===== config.mk =====
export PLATFORM = asap7
export DESIGN_NAME = lsu_rmw_flat
export DESIGN_NICKNAME = d
export VERILOG_FILES = /design/src/rtl/lsu_rmw_if.sv /design/src/rtl/lsu_rmw.sv /design/src/flat_wrapper.sv
export SDC_FILE = /design/constraint.sdc
export NUM_CORES = 1
export LEC_CHECK = 0
export BUFFER_PORTS_ARGS = -buffer_cell BUFx2_ASAP7_75t_R
export CAP_MARGIN = 5
export CORE_MARGIN = 1
export CORE_UTILIZATION = 43
export CORNER = BC
export DETAILED_ROUTE_END_ITERATION = 7
export GPL_TIMING_DRIVEN = 0
export PLACE_DENSITY = 0.88
export SLEW_MARGIN = 15
export SYNTH_ARGS = -nofsm -noshare
export SYNTH_HDL_FRONTEND = slang
export SYNTH_SLANG_ARGS = --single-unit

===== constraint.sdc =====
# times in ps, capacitances in fF
create_clock -name clk_i -period 195 [get_ports clk_i]
set_clock_uncertainty 10 [all_clocks]
set_input_delay 19.5 -clock clk_i [delete_from_list [all_inputs] [get_ports clk_i]]
set_output_delay 19.5 -clock clk_i [all_outputs]
set_load 0.5 [all_outputs]

===== src/rtl/lsu_rmw_if.sv =====
// Bus bundle between the MEM-stage pipeline, the LSU and the word-only data memory.
// The pipeline-side/memory-side agent uses the master modport; the LSU uses slave.
interface lsu_rmw_if #(
    parameter int DMEM = 12
);
    logic            req_valid_i;
    logic            req_we_i;
    logic [2:0]      funct3_i;
    logic [31:0]     addr_i;
    logic [31:0]     wdata_i;
    logic            stall_o;
    logic [31:0]     rdata_o;
    logic            misalign_o;
    logic [DMEM-1:0] dmem_addr_o;
    logic [31:0]     dmem_wdata_o;
    logic            dmem_wren_o;
    logic [31:0]     dmem_rdata_i;

    modport master (
        output req_valid_i, req_we_i, funct3_i, addr_i, wdata_i, dmem_rdata_i,
        input  stall_o, rdata_o, misalign_o, dmem_addr_o, dmem_wdata_o,
        input  dmem_wren_o
    );

    modport slave (
        input  req_valid_i, req_we_i, funct3_i, addr_i, wdata_i, dmem_rdata_i,
        output stall_o, rdata_o, misalign_o, dmem_addr_o, dmem_wdata_o,
        output dmem_wren_o
    );
endinterface


===== src/rtl/lsu_rmw.sv =====
// Load/store unit: RV32I load extension and SB/SH read-modify-write on a word memory.
// Optional misaligned-access flagging is enabled by defining LSU_MISALIGN_TRAP_EN.
module lsu_rmw #(
    parameter int DMEM = 12
) (
    input  logic      clk_i,
    input  logic      rst_ni,
    lsu_rmw_if.slave  bus
);
    typedef enum logic {IDLE, WRITE} state_t;

    state_t      state, state_next;
    logic [31:0] mbuf, mbuf_next;
    logic [1:0]  off;
    logic        hoff;
    logic        mis;
    logic        is_load, is_store;
    logic        sub_store, word_store;
    logic [7:0]  sel_byte;
    logic [15:0] sel_half;
    logic [31:0] load_data;
    logic        unused_addr;

    assign off = bus.addr_i[1:0];
    assign hoff = off[1];
    assign unused_addr = ^bus.addr_i[31:DMEM];

    assign is_load  = (state == IDLE) && bus.req_valid_i && !bus.req_we_i;
    assign is_store = (state == IDLE) && bus.req_valid_i && bus.req_we_i;

`ifdef LSU_MISALIGN_TRAP_EN
    always_comb begin
        mis = 1'b0;
        if (is_load) begin
            case (bus.funct3_i)
                3'b001, 3'b101: mis = off[0];
                3'b010:         mis = (off != 2'b00);
                default:        mis = 1'b0;
            endcase
        end else if (is_store) begin
            case (bus.funct3_i)
                3'b001:  mis = off[0];
                3'b010:  mis = (off != 2'b00);
                default: mis = 1'b0;
            endcase
        end
    end
`else
    assign mis = 1'b0;
`endif

    assign sub_store  = is_store && !mis &&
                        (bus.funct3_i == 3'b000 || bus.funct3_i == 3'b001);
    assign word_store = is_store && !mis && (bus.funct3_i == 3'b010);

    assign sel_byte = bus.dmem_rdata_i[{off, 3'b000} +: 8];
    assign sel_half = bus.dmem_rdata_i[{hoff, 4'b0000} +: 16];

    always_comb begin
        load_data = 32'h0;
        case (bus.funct3_i)
            3'b000:  load_data = {{24{sel_byte[7]}}, sel_byte};
            3'b100:  load_data = {24'h0, sel_byte};
            3'b001:  load_data = {{16{sel_half[15]}}, sel_half};
            3'b101:  load_data = {16'h0, sel_half};
            3'b010:  load_data = bus.dmem_rdata_i;
            default: load_data = 32'h0;
        endcase
    end

    // Merge the new byte/half into the word currently read from memory
    always_comb begin
        mbuf_next = bus.dmem_rdata_i;
        if (bus.funct3_i == 3'b000)
            mbuf_next[{off, 3'b000} +: 8] = bus.wdata_i[7:0];
        else
            mbuf_next[{hoff, 4'b0000} +: 16] = bus.wdata_i[15:0];
    end

    always_comb begin
        state_next = state;
        case (state)
            IDLE:    if (sub_store) state_next = WRITE;
            WRITE:   state_next = IDLE;
            default: state_next = IDLE;
        endcase
    end

    always_ff @(posedge clk_i) begin
        if (!rst_ni) begin
            state <= IDLE;
            mbuf  <= 32'h0;
        end else begin
            state <= state_next;
            if (sub_store)
                mbuf <= mbuf_next;
        end
    end

    assign bus.dmem_addr_o  = {bus.addr_i[DMEM-1:2], 2'b00};
    assign bus.dmem_wdata_o = (state == WRITE) ? mbuf : bus.wdata_i;
    assign bus.dmem_wren_o  = rst_ni && ((state == WRITE) || word_store);
    assign bus.stall_o      = rst_ni && sub_store;
    assign bus.misalign_o   = rst_ni && mis;
    assign bus.rdata_o      = (rst_ni && is_load && !mis) ? load_data : 32'h0;
endmodule

===== src/flat_wrapper.sv =====
// flat-port wrapper written by rule: the top's interface ports become plain ports
module lsu_rmw_flat 
#(
    parameter int DMEM = 12
)
  (clk_i, rst_ni, bus_req_valid_i, bus_req_we_i, bus_funct3_i, bus_addr_i, bus_wdata_i, bus_dmem_rdata_i, bus_stall_o, bus_rdata_o, bus_misalign_o, bus_dmem_addr_o, bus_dmem_wdata_o, bus_dmem_wren_o);
  lsu_rmw_if #(.DMEM(DMEM)) bus_i ();
  input  logic clk_i;
  input  logic rst_ni;
  input wire logic [$bits(bus_i.req_valid_i)-1:0] bus_req_valid_i;
  input wire logic [$bits(bus_i.req_we_i)-1:0] bus_req_we_i;
  input wire logic [$bits(bus_i.funct3_i)-1:0] bus_funct3_i;
  input wire logic [$bits(bus_i.addr_i)-1:0] bus_addr_i;
  input wire logic [$bits(bus_i.wdata_i)-1:0] bus_wdata_i;
  input wire logic [$bits(bus_i.dmem_rdata_i)-1:0] bus_dmem_rdata_i;
  output wire logic [$bits(bus_i.stall_o)-1:0] bus_stall_o;
  output wire logic [$bits(bus_i.rdata_o)-1:0] bus_rdata_o;
  output wire logic [$bits(bus_i.misalign_o)-1:0] bus_misalign_o;
  output wire logic [$bits(bus_i.dmem_addr_o)-1:0] bus_dmem_addr_o;
  output wire logic [$bits(bus_i.dmem_wdata_o)-1:0] bus_dmem_wdata_o;
  output wire logic [$bits(bus_i.dmem_wren_o)-1:0] bus_dmem_wren_o;
  assign bus_i.req_valid_i = bus_req_valid_i;
  assign bus_i.req_we_i = bus_req_we_i;
  assign bus_i.funct3_i = bus_funct3_i;
  assign bus_i.addr_i = bus_addr_i;
  assign bus_i.wdata_i = bus_wdata_i;
  assign bus_i.dmem_rdata_i = bus_dmem_rdata_i;
  assign bus_stall_o = bus_i.stall_o;
  assign bus_rdata_o = bus_i.rdata_o;
  assign bus_misalign_o = bus_i.misalign_o;
  assign bus_dmem_addr_o = bus_i.dmem_addr_o;
  assign bus_dmem_wdata_o = bus_i.dmem_wdata_o;
  assign bus_dmem_wren_o = bus_i.dmem_wren_o;
  lsu_rmw #(.DMEM(DMEM)) u_core (.clk_i(clk_i), .rst_ni(rst_ni), .bus(bus_i));
endmodule

## After elaboration in Yosys (flattened, before gate mapping)

Cells that the tools add are included.

- Bits of input ports: 103
- ROM bits: 0
- Register bits: 33
- Memories kept: 0
- Latch bits: 0
- Bits in writable memories: 0
- Output and inout bits: 79
- Word-level logic and storage cells: 35

- Equal/unequal tests: 4
- Bitwise logic cells: 1
- Divide/modulo/power cells: 0
- Add/sub/neg operators: 2
- $lt $le $gt $ge: 0
- $mul: 0
- Shift-type cells: 6
- Reduce and logical (&&, ||, !) cells: 12
- Multiplexer cells: 8

Operator list:

| kind | count |
|---|---|
| one-hot mux 32 bit (5 select lines) | 1 |
| two-way mux 32 bit | 3 |
| bitwise mux 32 bit | 2 |
| variable shift 16 x 7 -> 32 bit (first input constant) | 1 |
| variable shift 8 x 7 -> 32 bit (first input constant) | 1 |
| variable part select 16 x 7 -> 32 bit | 1 |
| variable part select 32 x 6 -> 16 bit | 1 |
| variable part select 32 x 6 -> 8 bit | 1 |
| variable part select 8 x 7 -> 32 bit | 1 |
| negator 5 -> 7 bit | 2 |
| logical AND 1 bit | 8 |
| equality test 3 bit (second input constant) | 2 |
| equality test 3 x 1 -> 1 bit (second input constant) | 1 |
| equality test 3 x 2 -> 1 bit (second input constant) | 1 |
| zero test 3 bit | 1 |
| logical OR 1 bit | 2 |
| one-hot mux 1 bit (2 select lines) | 1 |
| zero test 1 bit | 1 |
| two-way mux 1 bit | 1 |
| inverter 1 bit | 1 |

## Depth between registers and ports, before layout

Gate-level depths: netlist of the first run.

- Word-level depth: 6
- Depth in mapped cells: 7
- Mapped depth without buffers: 4

## Worst setup path after synthesis of the first run

OpenSTA, ideal clock, no wires.

- Path kind: reg2reg
- Start point: register u_core.state
- End point: register u_core.mbuf[13]
- Clock period less this slack: 167.5 ps
- Data required time: 169.6 ps
- Buffers on the path: 1
- Arrival: 142.1 ps
- Path slack: 27.5 ps
- Cell stages (with the launch flop): 5
- Library setup time: 15.4 ps
- Cell sequence: DFFHQNx1 > AND4x1 > AND2x2 > BUFx2 > AO32x1

- Cells in the longest elaborated chain, start to end: 4

RTL lines:

| item | line | text |
|---|---|---|
| start, declared | lsu_rmw.sv:12 | `state_t state, state_next;` |
| start signal, assigned | lsu_rmw.sv:94 | `state <= state_next;` |
| inverter 1 bit | lsu_rmw.sv:29 | `assign is_store = (state == IDLE) && bus.req_valid_i && bus.req_we_i;` |
| logical AND 1 bit (2 in series) | lsu_rmw.sv:29 |  |
| logical AND 1 bit | lsu_rmw.sv:52 | `assign sub_store = is_store && !mis &&` |
| end signal, assigned | lsu_rmw.sv:96 | `mbuf <= mbuf_next;` |
| end, declared | lsu_rmw.sv:13 | `logic [31:0] mbuf, mbuf_next;` |

Every way passes these cells.
A chain may end at the register's enable or synchronous reset.

## Worst setup path in the final report of the first run

- Start point: register u_core.state
- End point: output bus_dmem_wdata_o[3]

- Cells in the longest elaborated chain, start to end: 1

RTL lines:

| item | line | text |
|---|---|---|
| two-way mux 32 bit | lsu_rmw.sv:101 | `assign bus.dmem_wdata_o = (state == WRITE) ? mbuf : bus.wdata_i;` |
| end, declared | flat_wrapper.sv:20 | `output wire logic [$bits(bus_i.dmem_wdata_o)-1:0] bus_dmem_wdata_o;` |

Every way passes these cells.

==> results of run 1 <==
placed cells by master (no fill, tap or decap), drive strengths merged, types with 3 or more instances in the layout:
cell,n
INV,42
AND2,62
TIELO,3
AO32,33
AND3,3
AO21,75
OR2,24
OR3,10
OA211,20
NOR2,3
OA21,43
AO22,17
DFFHQN,33
BUF,223
repair_timing:
item / CTS / global route
setup buffers: 4 / 2
setup endpoints to repair: 64 / 63
gates resized for setup: 28 / 46
hold buffers: 9 / 0
pin swaps: 2 / 5
endpoints found under the hold margin: 9 / 0
gates cloned: 1 / 3
worst max path at each step:
| stage | to | startpoint | depth (start not counted) |
|---|---|---|---|
| 6_report | bus_dmem_wdata_o[3] | u_core.state | 5 |
| 5_1_grt | bus_dmem_wdata_o[16] | u_core.state | 5 |
| 4_1_cts | bus_rdata_o[8] | u_core.state | 4 |
| 3_5_place_dp | bus_rdata_o[26] | bus_addr_i[1] | 8 |
| 3_3_place_gp | bus_rdata_o[21] | bus_addr_i[1] | 8 |
| 2_1_floorplan | u_core.mbuf[13] | u_core.state | 4 |
final cells by class:
| cell class | instances | share of cell area [%] |
|---|---|---|
| tie cells | 3 | 0.212 |
| multi-input cells | 295 | 47.9 |
| plain buffers | 50 | 8.14 |
| well taps | 74 | 3.48 |
| inverters | 42 | 3.08 |
| flip-flops and latches | 33 | 15.5 |
| repair buffers | 165 | 20.7 |
| clock buffers | 8 | 0.941 |
cells by family (layout without fill, tap and decap cells):
| group | after synthesis | count (layout) | synth area share, % |
|---|---|---|---|
| other cells | 1 | 3 | 0.0980 |
| compound gates | 189 | 189 | 43.8 |
| simple gates | 106 | 106 | 21.0 |
| flops | 33 | 33 | 21.6 |
| buf+inv | 93 | 265 | 13.5 |
synth_stat cells (all sizes together):
master   n
OR3     10
OR2     24
AND5     1
AO32    33
AND4     1
NOR2     3
NOR3     1
DFFHQN  33
BUF     51
AO22    17
AO221    1
OA21    43
AO21    75
AND3     3
TIELO    1
AND2    62
NAND2    1
OA211   20
INV     42
power by group:
| group | switching, W | total, W | internal, W |
|---|---|---|---|
| combinational | 0.000115 | 0.000277 | 0.000161 |
| clock | 0.0000850 | 0.000139 | 0.0000540 |
| sequential | 0.00000188 | 0.000264 | 0.000262 |
| total | 0.000202 | 0.000680 | 0.000478 |
state kept, by name, indices dropped and copies added, names as in the netlist:
signal	cells
u_core.state	1
u_core.mbuf	32
layer usage:
layer | vias to the layer above | track usage [%] | wire, µm
M4 | 110 | 4.62 | 252
M6 | 0 | 0 | 0
M2 | 2390 | 24.6 | 443
M5 | 0 | 5.14 | 112
M7 | - | 0 | 0
M1 | 1827 | - | -
M3 | 498 | 21.6 | 671
metrics by stage:
step                instances  utilization, %  TNS, ps  worst slack (ps)  hold slack, ps
finish                    670            61.1     -647             -12.9            1.47
global route              670            61.1     -893             -17.3           0.450
CTS                       665            59.5     -601             -11.7            1.06
detailed placement        644            56.7     -182             -14.5            30.7
global placement          644            56.7     -160             -13.2            30.3
floorplan                 424               -        0              27.5            12.4
critical path, delay by kind of cell (launching register included):
kind,cells,cell delay [ps]
AOI/OAI and AO/OA,1,16
and+or+nand+nor,1,15
DFF,1,55
buffers and inverters,3,53
==> results.ini, run 1 <==
[placement]
io_buffers=146
place.gp.congestion=0.630
dpl_cell_area_um2=57.5
dp_hpwl_mm=1.18

[synth]
yosys.area.top_type=DFFHQNx1
synthDistinctLibCells=22
synth_seq_area_share_pct=21.6
syn_area_per_cell_um2=0.106
yosysWarnings=1
syn_inst=422
yosysTopAreaCellShare_pct=21.6
netlist_area_um2=44.6
ys_seq_elements=33
synth_area_leaders=DFFHQNx1, AO21x1, AND2x2

[route]
post_drt_wl_per_cell_um=2.21
viasPerCell=7.20
drt-initial-drc-count=161
remaining_drc_errors=0
via_count=4825
ant_nets=0
drt-total-wl_mm=1.48
drt-pass1-iter-count=4

[clocking]
cts_tree=built
cts_buffer_depth=2
clock_sinks=33
cts_buffers=5
clk_pin_slew_ps=22
ctsHtreeMaxLevel=2
cts_root_buf=BUFx2
clkLatencyLatePin_ps=37

[power_and_ir_drop]
p_leak_nw=45.6
total_power_w=0.000680
vdd_drop_max_uv=4610
powerDensity_nw_per_um2=11000

[floorplan]
die_area_um2=149
fp.coreArea_um2=101
initial_core_util_pct=44.0
ioPinCount=182
die_h_um=12.2
rows=37
die_w_um=12.2

[global_routing]
grt_pass1_vias=4407
track_usage_pct=11.4
grt.overflow.total=0
grt_pass1_wl_mm=2.19
grt_max_degree=11

[timing]
finalCritPeriodShare_pct=107
finalHoldViolations=0
setup_viol=60
tightest_slew_ps=42.1
slew-limit-headroom_pct=86.8
layout_setup_ws_ps=-12.9
max_freq_ghz=4.81
finalMaxSlewViolations=0
min_period_ps=208
rsz0062_at_grt=yes

[min_path]
worst_hold_startpoint=bus_dmem_rdata_i[23]
hp-class=in2reg
whs_path_depth=3
hold_end=u_core.mbuf[23]

[finish]
n_fill_cell=528
regArea_um2=9.64
syn_to_final_growth_pct=38.9
multiInputGateArea_um2=29.7
fin_area_um2=62.0
antennaDiodeCount=0
drive_gt1_share_pct=63.4
nNetsFinal=698

[critical_path]
critPathLaunchType=register
r2r_cells=5
r2r-end=u_core.mbuf[15]
path_common_cell=BUFx6f
path_class=reg2out
end_kind=output port
r2r_slack_ps=9
r2r_start=u_core.state
cp.arrival_ps=178
crit_fanout=7
slowest_stage=DFFHQNx2
crit_path_cell_trace=BUFx6f > BUFx6f > AND2x2 > AO21x1 > BUFx3
cp_slowest_stage_delay_ps=55
worstPathRequired_ps=166

[status]
outcome=complete, but fails checks
violations=setup timing

[job]
maxCapViolations=0

No activity file was read; power rests on OpenSTA's default activity.
==> run 2: changes to the inputs <==
clock period = 200 ps   (was 195 ps; I/O delays follow)
==> run 2 against run 1 <==
  * The run still ends with setup timing unresolved
  * Sequential cell count stayed put
  * Design area is 1.5% lower
  * Highest routed layer unchanged
  * Register-to-register slack better by 10 ps
  * Via count is 0.68% lower
  * Worst hold slack better by 0.62 ps
  * Cell count is 0.60% lower
  * Core utilization is 0.91 points lower
  * Count of clock-buffer cells in the layout stayed put
==> results.ini, run 2 (same netlist as run 1, synthesis figures left out) <==
[finish]
syn_to_final_growth_pct=36.9
fin_area_um2=61.1
final_cell_mix=BUFx2, AO21x1, AND2x2
top_register=u_core.mbuf
n_fill_cell=534
antennaDiodeCount=0
nNetsFinal=694
drive_gt1_share_pct=63.2
final_common_cell=BUFx2
largest_reg_flops=32
top_regs=u_core.mbuf (32), u_core.state (1)

[route]
topRoutingLayerUsed=M5
remaining_drc_errors=0
drt-pass1-iter-count=4
wl_m3_um=664
wl_m2_um=455
viasPerCell=7.20
via_count=4792
drt-total-wl_mm=1.47
post_drt_wl_per_cell_um=2.21
dr_wl_m4_um=243
ant_nets=0
drt-initial-drc-count=125

[global_routing]
grt.overflow.total=0
grt_max_degree=16
grt_pass1_wl_mm=2.18
track_usage_pct=11.3
grt_pass1_vias=4399

[power_and_ir_drop]
p_sw_share_pct=29.9
p_leak_nw=44.2
p_clk_share_pct=20.6
pwr-share-comb_pct=40.2
p_int_w=0.000461
powerDensity_nw_per_um2=10800
switchingPower_w=0.000197
vdd_drop_max_uv=4240
seq_power_share_pct=39.1
total_power_w=0.000658

[timing]
finalMaxSlewViolations=0
finalCritPeriodShare_pct=104
max_freq_ghz=4.79
rsz0062_at_grt=yes
tightest_slew_ps=42.8
finalHoldViolations=0
slew-limit-headroom_pct=86.6
min_period_ps=209
setup_viol=60
layout_setup_ws_ps=-8.89
fin_tns_setup_ps=-373

[status]
outcome=complete, but fails checks
violations=setup timing

[critical_path]
crit_path_cell_trace=BUFx6f > BUFx6f > AND2x2 > AO21x1 > BUFx2
crit_fanout=6
path_common_cell=BUFx6f
crit_buf_inv=3
slowest_stage=DFFHQNx2
critPathLaunchType=register
path_class=reg2out
end_kind=output port
cpLargestDelayFamily=flip-flops
cp_slowest_stage_delay_ps=55
cp.arrival_ps=179
worstPathRequired_ps=170

[placement]
dpl_cell_area_um2=57.5
dp_hpwl_mm=1.18
place.gp.congestion=0.630
io_buffers=146

[floorplan]
die_h_um=12.2
die_area_um2=149
fp.coreArea_um2=101
ioPinCount=182
initial_core_util_pct=44.0
rows=37
die_w_um=12.2

[clocking]
cts_tree=built
clkLatencyLatePin_ps=37
cts_buffer_depth=2
cts_root_buf=BUFx2
ctsHtreeMaxLevel=2
clk_pin_slew_ps=22
cts_buffers=5
clock_sinks=33

[job]
maxCapViolations=0

[min_path]
hp-class=in2reg

[run 2: cell type report]
class                           count  area (µm²)  share of cell area [%]
Timing Repair Buffer              161        12.2                    20.0
Clock buffer                        8       0.583                   0.955
Buffer                             50        4.93                    8.07
Tie cell                            3       0.131                   0.215
Multi-Input combinational cell    295        29.6                    48.4
Inverter                           42        1.87                    3.06
Sequential cell                    33        9.64                    15.8
Tap cell                           74        2.16                    3.53
[run 2: worst register-to-register path: cells and delay by family (launching register included)]
kind                   cells  stage delay [ps]
buffers and inverters      1               25
and+or+nand+nor            2               58
AOI/OAI and AO/OA          1               24
DFF                        1               54
[run 2: power by group through the flow]
stage	clock, W	combinational, W	sequential, W
final	0.000136	0.000265	0.000258
after detailed placement	0	0.000246	0.000268
after global routing	0.000142	0.000274	0.000258
after CTS	0.000135	0.000254	0.000258
after floorplan	0	0.000161	0.000267
after global placement	0	0.000243	0.000268
[run 2: layer usage]
layer	vias to the layer above	GRT usage [%]
M4	105	4.60
M3	536	21.7
M1	1819	-
M2	2332	24.4
M6	0	0
M5	0	4.95
M7	-	0
[run 2: path summary, 6_finish.rpt]
path,start,to,slack (ps),cells after the start
max,u_core.state,bus_dmem_wdata_o[4],-9,5
min,bus_dmem_rdata_i[17],u_core.mbuf[17],2,3
max reg2reg,u_core.state,u_core.mbuf[15],20,4
min reg2reg,u_core.mbuf[25],u_core.mbuf[25],34,2
[run 2: stage by stage]
stage	setup slack [ps]	hold WS [ps]	util [%]	instances
CTS	-7.25	0.0150	59.0	661
global route	-11.8	1.23	60.2	666
finish	-8.89	2.09	60.2	666
global placement	-9.18	30.8	56.7	644
detailed placement	-10.5	31.2	56.7	644
floorplan	32.5	12.9	-	424
[run 2: what timing repair did]
action | CTS | global route
setup buffers | 1 | 2
setup endpoints to repair | 62 | 63
pin swaps | 1 | 4
endpoints found under the hold margin | 8 | 1
gates resized for setup | 25 | 29
hold buffers | 8 | 1
cloned | 1 | 2
